`src/rtl/somador_serial.sv`:
```
// Bit-serial N-bit adder: one full adder reused over N clocks, with the carry held in a register.
// somador1bit is the single-bit stage that the serial controller drives.

module somador1bit (
    input  logic a,
    input  logic b,
    input  logic cin,
    output logic s,
    output logic cout
);
    assign s    = a ^ b ^ cin;
    assign cout = (a & b) | (cin & (a ^ b));
endmodule

module somador_serial #(
    parameter int unsigned N = 8
) (
    input  logic         clk,
    input  logic         rst,
    input  logic         start,
    input  logic [N-1:0] a,
    input  logic [N-1:0] b,
    input  logic         cin,
    output logic         busy,
    output logic         done,
    output logic [N-1:0] s,
    output logic         cout
);
    localparam int unsigned CntW = $clog2(N);

    typedef enum logic [1:0] {StIdle, StSoma, StFim} estado_t;

    estado_t         estado_q, estado_d;
    logic [N-1:0]    a_sh_q, a_sh_d;
    logic [N-1:0]    b_sh_q, b_sh_d;
    logic [N-1:0]    s_sh_q, s_sh_d;
    logic            carry_q, carry_d;
    logic [CntW-1:0] cnt_q, cnt_d;
    logic [N-1:0]    s_q, s_d;
    logic            cout_q, cout_d;
    logic            fa_s, fa_cout;

    somador1bit u_fa (
        .a    (a_sh_q[0]),
        .b    (b_sh_q[0]),
        .cin  (carry_q),
        .s    (fa_s),
        .cout (fa_cout)
    );

    always_comb begin
        estado_d = estado_q;
        a_sh_d   = a_sh_q;
        b_sh_d   = b_sh_q;
        s_sh_d   = s_sh_q;
        carry_d  = carry_q;
        cnt_d    = cnt_q;
        s_d      = s_q;
        cout_d   = cout_q;
        unique case (estado_q)
            StIdle: begin
                if (start) begin
                    a_sh_d   = a;
                    b_sh_d   = b;
                    carry_d  = cin;
                    cnt_d    = '0;
                    estado_d = StSoma;
                end
            end
            StSoma: begin
                s_sh_d  = {fa_s, s_sh_q[N-1:1]};
                a_sh_d  = a_sh_q >> 1;
                b_sh_d  = b_sh_q >> 1;
                carry_d = fa_cout;
                cnt_d   = cnt_q + 1'b1;
                // Last bit: publish the assembled sum including this cycle's bit.
                if (cnt_q == CntW'(N - 1)) begin
                    s_d      = {fa_s, s_sh_q[N-1:1]};
                    cout_d   = fa_cout;
                    estado_d = StFim;
                end
            end
            StFim:   estado_d = StIdle;
            default: estado_d = StIdle;
        endcase
    end

    always_ff @(posedge clk) begin
        if (!rst) begin
            estado_q <= StIdle;
            a_sh_q   <= '0;
            b_sh_q   <= '0;
            s_sh_q   <= '0;
            carry_q  <= 1'b0;
            cnt_q    <= '0;
            s_q      <= '0;
            cout_q   <= 1'b0;
        end else begin
            estado_q <= estado_d;
            a_sh_q   <= a_sh_d;
            b_sh_q   <= b_sh_d;
            s_sh_q   <= s_sh_d;
            carry_q  <= carry_d;
            cnt_q    <= cnt_d;
            s_q      <= s_d;
            cout_q   <= cout_d;
        end
    end

    assign busy = (estado_q != StIdle);
    assign done = (estado_q == StFim);
    assign s    = s_q;
    assign cout = cout_q;
endmodule

```
`config.mk`:
```
export PLATFORM = asap7
export DESIGN_NAME = somador_serial
export DESIGN_NICKNAME = d
export VERILOG_FILES = /design/src/rtl/somador_serial.sv
export SDC_FILE = /design/constraint.sdc
export NUM_CORES = 1
export LEC_CHECK = 0
export ABC_AREA = 1
export BUFFER_PORTS_ARGS = -buffer_cell BUFx4_ASAP7_75t_R
export CAP_MARGIN = 20
export CELL_PAD_IN_SITES_DETAIL_PLACEMENT = 0
export CELL_PAD_IN_SITES_GLOBAL_PLACEMENT = 1
export CORE_ASPECT_RATIO = 1.5
export CORE_MARGIN = 1.2
export CORE_UTILIZATION = 45
export CORNER = TC
export DETAILED_ROUTE_END_ITERATION = 12
export GPL_ROUTABILITY_DRIVEN = 0
export PLACE_DENSITY = 0.87
export SYNTH_ARGS = -nofsm -noshare
export SYNTH_HDL_FRONTEND = slang
export SYNTH_SLANG_ARGS = --single-unit
export TNS_END_PERCENT = 20
```
`constraint.sdc`:
```
# times in ps, capacitances in fF
create_clock -name clk -period 259 [get_ports clk]
set_clock_uncertainty 20 [all_clocks]
set_input_delay 51.8 -clock clk [delete_from_list [all_inputs] [get_ports clk]]
set_output_delay 51.8 -clock clk [all_outputs]
set_load 0.5 [all_outputs]
```
==> impl_metrics.py, run 1 <==
metrics = {
    "status": {
        "status": "completed",
    },
    "synthesis": {
        "synth_compound_area_frac": 0.286,
        "yosysSeqAreaShare": 0.375,
        "yosys.area_share.adder": 0.00691,
        "avgSynthCellArea_um2": 0.125,
        "yosys.area.top_type": "DFFHQNx1",
        "synth_comb_area_leader": "compound AO/OA/AOI/OAI gates",
        "ys.flop_type": "DFFHQNx1",
        "synth-seq-cells": 38,
        "ys_top_cells_by_area": "DFFHQNx1 (38%), AOI21x1 (13%), NOR2x1 (13%), OAI21x1 (9.1%), OA21x2 (5.9%)",
        "synthSimpleGateAreaFrac": 0.237,
        "yosysWarnings": 1,
        "syn_area_um2": 29.5,
        "syn_inst": 236,
        "synthArstFlopShare": 0,
        "synth_fp_nets": 257,
        "synth_top_area_share": 0.375,
        "synth.distinct_cells": 21,
        "synth_xor_area_frac": 0,
    },
    "finish": {
        "most-common-layout-cells": "NOR2x1 (43), DFFHQNx1 (38), AOI21x1 (33)",
        "layout.cells.most_common": "NOR2x1",
        "fin_nets": 300,
        "antenna_cells": 0,
        "regArea_um2": 11.1,
        "n_fill_cell": 375,
        "final_area_um2": 35.9,
        "final_core_util": 0.565,
        "finalNonFillerCells": 350,
        "multi_input_area_um2": 15.7,
        "layout-drive-gt1-share": 0.288,
        "area_growth_pct": 21.6,
    },
    "power_and_ir_drop": {
        "peakVddDrop_mv": 1.92,
        "finalPower_uw": 361,
        "p_leak_uw": 0.0302,
        "power_per_cell_area_nw_per_um2": 10000,
    },
    "clock_tree": {
        "clock-sinks": 38,
        "cts_tree": "built",
        "cts_root_buf": "BUFx2",
        "numCtsBuffers": 5,
        "path_clk_slew_ps": 34,
        "insertion_delay_ps": 53,
        "cts_buffer_depth": 2,
        "cts_max_level": 2,
        "cts_hold_buf": 0,
    },
    "critical_path": {
        "crit_fanout": 3,
        "arrival_ps": 182,
        "ff2ff_setup_slack_ps": 6,
        "path_class": "reg -> out",
        "crit_path_start_kind": "register",
        "required_ps": 187,
        "critPathCaptureType": "primary output",
    },
    "die": {
        "die_w_um": 9.01,
        "die-area_um2": 111,
        "core_area_um2": 63.5,
        "fp-row-count": 36,
        "die_h_um": 12.3,
        "ios": 31,
        "initial_utilization": 0.465,
    },
    "min_path": {
        "min_path_type": "in -> reg",
    },
    "routing": {
        "dr.pass1.iters": 2,
        "routed-wl-m3_um": 249,
        "wl_um": 492,
        "m4_length_um": 35,
        "drt_iter0_markers": 29,
        "wl_per_cell_um": 1.41,
        "viasPerCell": 5.64,
        "ant_nets": 0,
        "vias": 1975,
        "drc": 0,
        "drt-m2-wl_um": 185,
    },
    "sta": {
        "hold_violations": 0,
        "slew_violations": 0,
        "worstMarginPinSlew_ps": 97.9,
        "post-route-period-util": 0.980,
        "timing.final.ws_setup_ps": 5.14,
        "fmax_mhz": 3940,
        "relSlewSlack": 0.694,
        "setup_viol": 0,
        "rsz0062_at_grt": "true",
        "fin_crit_ps": 254,
    },
    "placement": {
        "dp_hpwl_um": 355,
        "dp_cells": 336,
        "placed_area_um2": 34.6,
        "place_ws_ps": 21.4,
        "io_buffers": 30,
    },
    "grt": {
        "grt_max_degree": 30,
        "grt.total_usage": 0.0594,
        "grt_pass1_wl_um": 844,
        "gr-total-overflow": 0,
        "grt_pass1_vias": 2028,
    },
    "job": {
        "drv_cap": 0,
    },
}
-- flip-flops by register name, summed over array words and instances (netlist names) --
register / cells
estado_q: 2
cnt_q: 3
s_sh_q: 7
a_sh_q: 8
s: 8
b_sh_q: 8
carry_q: 1
cout: 1
-- synthesized netlist by cell type (all sizes together), types with 2 or more instances --
library cell,count
BUF,13
NAND2,19
NAND3,2
OR2,2
AO21,2
DFFHQN,38
INV,33
OA21,17
NOR2,44
AND3,7
OAI21,23
AOI21,33
-- final cells by class --
type / count / share of cell area
well taps: 72 / 0.0585
inverters: 33 / 0.0426
multi-input cells: 152 / 0.437
clock buffers: 6 / 0.0134
repair buffers: 49 / 0.140
flip-flops and latches: 38 / 0.309
-- per-layer routing --
layer  track usage  up-vias  part of all wire
M4          0.0227       22             0.071
M7               0        -                 0
M3           0.123       70              0.51
M1               -      828                 -
M5          0.0231        0             0.043
M6               0        0                 0
M2           0.121     1055              0.38
-- stage by stage --
step | setup TNS (ps) | hold slack, ps
after floorplan | 0 | 31.8
after global placement | 0 | 33.3
after detailed placement | 0 | 33.9
after CTS | 0 | 5.30
after global routing | -4.89 | 2.61
final | 0 | 7.46
-- final timing paths --
| kind | startpoint | endpoint | depth (start not counted) |
|---|---|---|---|
| max | estado_q[0] | busy | 4 |
| max reg2reg | estado_q[0] | cout | 6 |
| min | b[7] | b_sh_q[7] | 3 |
| min reg2reg | s_sh_q[1] | s_sh_q[1] | 1 |
-- critical path, stage by stage, from the launching register on --
cell      delay, ps
DFFHQNx1         63
BUFx3            26
AND2x4           19
INVx2             7
BUFx6f           14
-- power breakdown --
part           internal (uW)  leakage, uW  switching (uW)
combinational           37.6       0.0212            48.0
clock                   26.9     0.000477            53.9
sequential               186      0.00851            7.88
total                    251       0.0302             110
-- cell families (layout without fill, tap and decap cells) --
group	after synthesis	in the layout
simple gates	76	76
flops	38	38
compound gates	75	75
buf+inv	46	88
fa+ha+maj	1	1
-- what timing repair did --
item,in CTS,in global routing
pin swaps,0,0
gates resized for setup,6,1
setup buffers,5,3
hold endpoints to repair,0,0
setup endpoints to repair,2,4
Note: power is estimated with default switching activity, not from simulation.
==> run 2: changes to the inputs <==
--- a/config.mk
+++ b/config.mk
@@ -6,7 +6,7 @@
 export NUM_CORES = 1
 export LEC_CHECK = 0
 export ABC_AREA = 1
-export BUFFER_PORTS_ARGS = -buffer_cell BUFx4_ASAP7_75t_R
+export BUFFER_PORTS_ARGS = -buffer_cell BUFx2_ASAP7_75t_R
 export CAP_MARGIN = 20
 export CELL_PAD_IN_SITES_DETAIL_PLACEMENT = 0
 export CELL_PAD_IN_SITES_GLOBAL_PLACEMENT = 1
==> impl_metrics.py, run 2 (same netlist as run 1, synthesis figures left out) <==
metrics = {
    "status": {
        "status": "completed",
    },
    "power_and_ir_drop": {
        "peakVddDrop_mv": 2.64,
        "power_per_cell_area_nw_per_um2": 10700,
        "p_leak_uw": 0.0287,
    },
    "routing": {
        "ant_nets": 0,
        "wl_um": 506,
        "dr.pass1.iters": 2,
        "vias": 1937,
        "drc": 0,
        "routed-wl-m3_um": 264,
        "viasPerCell": 5.47,
        "drt_iter0_markers": 22,
        "m4_length_um": 35,
        "top_layer_used": "M5",
        "drt-m2-wl_um": 185,
        "wl_per_cell_um": 1.43,
    },
    "critical_path": {
        "path_cells": "BUFx3 > AND2x4 > INVx2 > BUFx3",
        "critPathCaptureType": "primary output",
        "crit_fanout": 3,
        "crit_path_frequent_cell": "BUFx3",
        "crit_path_start_kind": "register",
        "arrival_ps": 181,
        "worstSetupPathDepth": 4,
        "path_class": "reg -> out",
        "critical-path-max-stage-delay_ps": 64,
        "path_delay_family": "flip-flops",
        "critPathBufInv": 3,
        "slowest_stage": "DFFHQNx1",
        "required_ps": 187,
        "rr_worst_depth": 6,
    },
    "finish": {
        "multi_input_area_um2": 15.7,
        "antenna_cells": 0,
        "most-common-layout-cells": "NOR2x1 (43), DFFHQNx1 (38), BUFx2 (37)",
        "finalNonFillerCells": 354,
        "layout-drive-gt1-share": 0.294,
        "final_area_um2": 35.5,
        "n_fill_cell": 355,
        "layout.cells.most_common": "NOR2x1",
        "regArea_um2": 11.1,
        "fin_nets": 302,
        "area_growth_pct": 20.3,
    },
    "grt": {
        "grt_max_degree": 30,
        "grt_pass1_wl_um": 849,
        "grt_pass1_vias": 2067,
        "grt.total_usage": 0.0597,
        "gr-total-overflow": 0,
    },
    "placement": {
        "place_ws_ps": 21.5,
        "dp_hpwl_um": 362,
        "dp_cells": 337,
        "placed_area_um2": 33.8,
        "io_buffers": 30,
    },
    "die": {
        "initial_utilization": 0.465,
        "die_h_um": 12.3,
        "core_area_um2": 63.5,
        "ios": 31,
        "die-area_um2": 111,
        "die_w_um": 9.01,
        "fp-row-count": 36,
    },
    "sta": {
        "rsz0062_at_grt": "true",
        "fin_crit_ps": 253,
        "post-route-period-util": 0.977,
        "hold_violations": 0,
        "setup_viol": 0,
        "slew_violations": 0,
        "fmax_mhz": 3950,
        "relSlewSlack": 0.687,
        "timing.final.ws_setup_ps": 5.93,
        "worstMarginPinSlew_ps": 100,
    },
    "clock_tree": {
        "path_clk_slew_ps": 36,
        "cts_max_level": 2,
        "numCtsBuffers": 5,
        "insertion_delay_ps": 53,
        "clock-sinks": 38,
        "cts_root_buf": "BUFx2",
        "cts_buffer_depth": 2,
        "cts_tree": "built",
    },
    "job": {
        "drv_cap": 0,
    },
    "min_path": {
        "hold_path_depth": 4,
        "min_path_type": "in -> reg",
    },
}
[run 2: cell types whose count changed in the layout (fill, tap and decap cells not counted), sizes merged]
cell	change
BUF	+4
[run 2: tightest hold or removal path: stages]
cell	delay [ps]
BUFx2	15
OA21x2	15
NOR2x1	9
AOI21x1	9
[run 2: layer usage]
layer | up-vias | GRT usage
M6 | 0 | 0
M7 | - | 0
M3 | 81 | 0.126
M5 | 0 | 0.0246
M4 | 21 | 0.0208
M1 | 834 | -
M2 | 1001 | 0.119
[run 2: power breakdown]
group / total [uW] / leakage [uW] / switching [uW] / internal, uW
clock: 104 / 0.000853 / 57.0 / 46.5
combinational: 84.2 / 0.0194 / 48.5 / 35.7
sequential: 194 / 0.00851 / 7.85 / 186
[run 2: cell type report]
type | count | area share
inverter | 33 | 0.0423
tap | 72 | 0.0591
timing repair buffer | 51 | 0.124
multi-input combinational | 152 | 0.442
sequential | 38 | 0.312
clock buffer | 8 | 0.0213
[run 2: what timing repair did]
action | 4_1_cts | 5_1_grt
cloned | 0 | 2
hold endpoints to repair | 2 | 0
pin swaps | 0 | 1
resized for setup | 1 | 7
hold buffers | 2 | 0
setup buffers | 6 | 0
endpoints found under the setup margin | 2 | 16
[run 2: final timing paths]
check	from	endpoint	slack, ps
max	estado_q[0]	busy	6
min	b[3]	b_sh_q[3]	9
max reg2reg	estado_q[0]	cout	9
min reg2reg	s_sh_q[1]	s_sh_q[1]	32
[run 2: per-stage QoR]
stage                     hold slack [ps]  setup TNS, ps   util  total power [uW]
after floorplan                      31.8              0      -               270
after global placement               33.3              0  0.532               280
after detailed placement             34.2              0  0.532               281
after CTS                            8.32              0  0.555               381
after global routing                 5.68          -1.19  0.559               393
final                                8.98              0  0.559               382
==> run 3: changes to the inputs <==
--- a/config.mk
+++ b/config.mk
@@ -16,6 +16,7 @@
 export CORNER = TC
 export DETAILED_ROUTE_END_ITERATION = 12
 export GPL_ROUTABILITY_DRIVEN = 0
+export GPL_TIMING_DRIVEN = 0
 export PLACE_DENSITY = 0.87
 export SYNTH_ARGS = -nofsm -noshare
 export SYNTH_HDL_FRONTEND = slang
==> impl_metrics.py, run 3 (same netlist as run 1, synthesis figures left out) <==
metrics = {
    "sta": {
        "slew_violations": 0,
        "worstMarginPinSlew_ps": 114,
        "fmax_mhz": 3950,
        "relSlewSlack": 0.645,
        "fin_crit_ps": 253,
        "setup_viol": 0,
        "post-route-period-util": 0.976,
        "hold_violations": 0,
    },
    "critical_path": {
        "crit_path_start_kind": "register",
        "path_delay_family": "flip-flops",
        "critPathCaptureType": "primary output",
        "critical-path-max-stage-delay_ps": 73,
        "path_cells": "BUFx6f > NOR2x1 > BUFx2",
        "arrival_ps": 181,
        "critPathBufInv": 2,
        "crit_path_start": "estado_q[1]",
        "path_class": "reg -> out",
        "timing.rr.start": "estado_q[1]",
        "crit_fanout": 3,
        "slowest_stage": "DFFHQNx2",
        "required_ps": 187,
    },
    "die": {
        "initial_utilization": 0.465,
        "ios": 31,
        "die_h_um": 12.3,
        "die-area_um2": 111,
        "die_w_um": 9.01,
        "core_area_um2": 63.5,
        "fp-row-count": 36,
    },
    "clock_tree": {
        "insertion_delay_ps": 53,
        "clock-sinks": 38,
        "cts_tree": "built",
        "cts_max_level": 2,
        "cts_root_buf": "BUFx2",
        "path_clk_slew_ps": 34,
        "cts_buffer_depth": 2,
        "numCtsBuffers": 5,
    },
    "grt": {
        "grt_max_degree": 11,
        "grt_pass1_wl_um": 849,
        "grt.total_usage": 0.0597,
        "grt_pass1_vias": 1995,
        "gr-total-overflow": 0,
    },
    "routing": {
        "wl_per_cell_um": 1.41,
        "drt_iter0_markers": 8,
        "drc": 0,
        "vias": 1966,
        "m4_length_um": 28,
        "routed-wl-m3_um": 255,
        "drt-m2-wl_um": 187,
        "ant_nets": 0,
        "viasPerCell": 5.57,
        "dr.pass1.iters": 2,
        "wl_um": 497,
    },
    "finish": {
        "n_fill_cell": 374,
        "multi_input_area_um2": 15.7,
        "final_area_um2": 35.2,
        "antenna_cells": 0,
        "layout.cells.most_common": "BUFx2",
        "regArea_um2": 11.1,
        "fin_nets": 302,
        "layout-drive-gt1-share": 0.295,
        "most-common-layout-cells": "BUFx2 (44), NOR2x1 (43), DFFHQNx1 (37)",
        "final_core_util": 0.554,
        "area_growth_pct": 19.1,
    },
    "min_path": {
        "min_path_type": "in -> reg",
        "min_from": "start",
    },
    "placement": {
        "placed_area_um2": 33.8,
        "dp_hpwl_um": 377,
        "io_buffers": 30,
    },
    "status": {
        "status": "completed",
    },
    "power_and_ir_drop": {
        "p_leak_uw": 0.0278,
        "power_per_cell_area_nw_per_um2": 10200,
        "peakVddDrop_mv": 2.43,
        "finalPower_uw": 359,
    },
    "job": {
        "drv_cap": 0,
    },
}
## run 3: cell types whose count changed in the layout (fill, tap and decap cells not counted), sizes merged
cell | previous run | this run
BUF | 59 | 58
## run 3: timing repair
action,CTS,global route
pin swaps,0,1
resized for setup,3,1
cloned,0,0
endpoints found under the setup margin,4,12
hold endpoints to repair,1,1
hold buffers,1,1
setup buffers,4,2
## run 3: worst paths after layout
| check | to | slack (ps) | depth (start not counted) |
|---|---|---|---|
| setup / recovery | done | 6 | 3 |
| hold / removal | cnt_q[2] | 9 | 4 |
| setup reg to reg | s_sh_q[1] | 8 | 6 |
| hold reg to reg | s_sh_q[1] | 34 | 1 |
## run 3: through the flow
step	std cells	worst slack (ps)	setup TNS [ps]	hold WS, ps
finish	353	6.11	0	8.59
global route	353	-0.587	-0.979	7.39
CTS	350	3.41	0	0.332
detailed placement	338	2.34	0	34.7
global placement	338	3.75	0	33.2
floorplan	236	19.4	0	31.8
## run 3: power breakdown
part	switching (uW)	internal [uW]	leakage, uW	total [uW]
Sequential	7.91	186	0.00856	194
Clock	53.5	27.3	0.000477	80.8
Combinational	48.5	35.8	0.0188	84.4
## run 3: tightest hold or removal path: cells and delay by family
| kind | cells | cell delay [ps] |
|---|---|---|
| and+or+nand+nor | 2 | 21 |
| AOI/OAI and AO/OA | 1 | 11 |
| buffers and inverters | 1 | 17 |
## run 3: layer usage
metal / GRT usage / vias up / share of wire
M1: - / 833 / -
M2: 0.117 / 1046 / 0.38
M3: 0.129 / 65 / 0.51
M4: 0.0185 / 22 / 0.056
M5: 0.0246 / 0 / 0.050
M6: 0 / 0 / 0
M7: 0 / - / 0
## run 3: cell type report
cell class	count	share of cell area
Buffer	13	0.0386
Tap cell	72	0.0597
Clock buffer	7	0.0145
Inverter	33	0.0427
Timing Repair Buffer	38	0.0829
Multi-Input combinational cell	152	0.446
Sequential cell	38	0.316
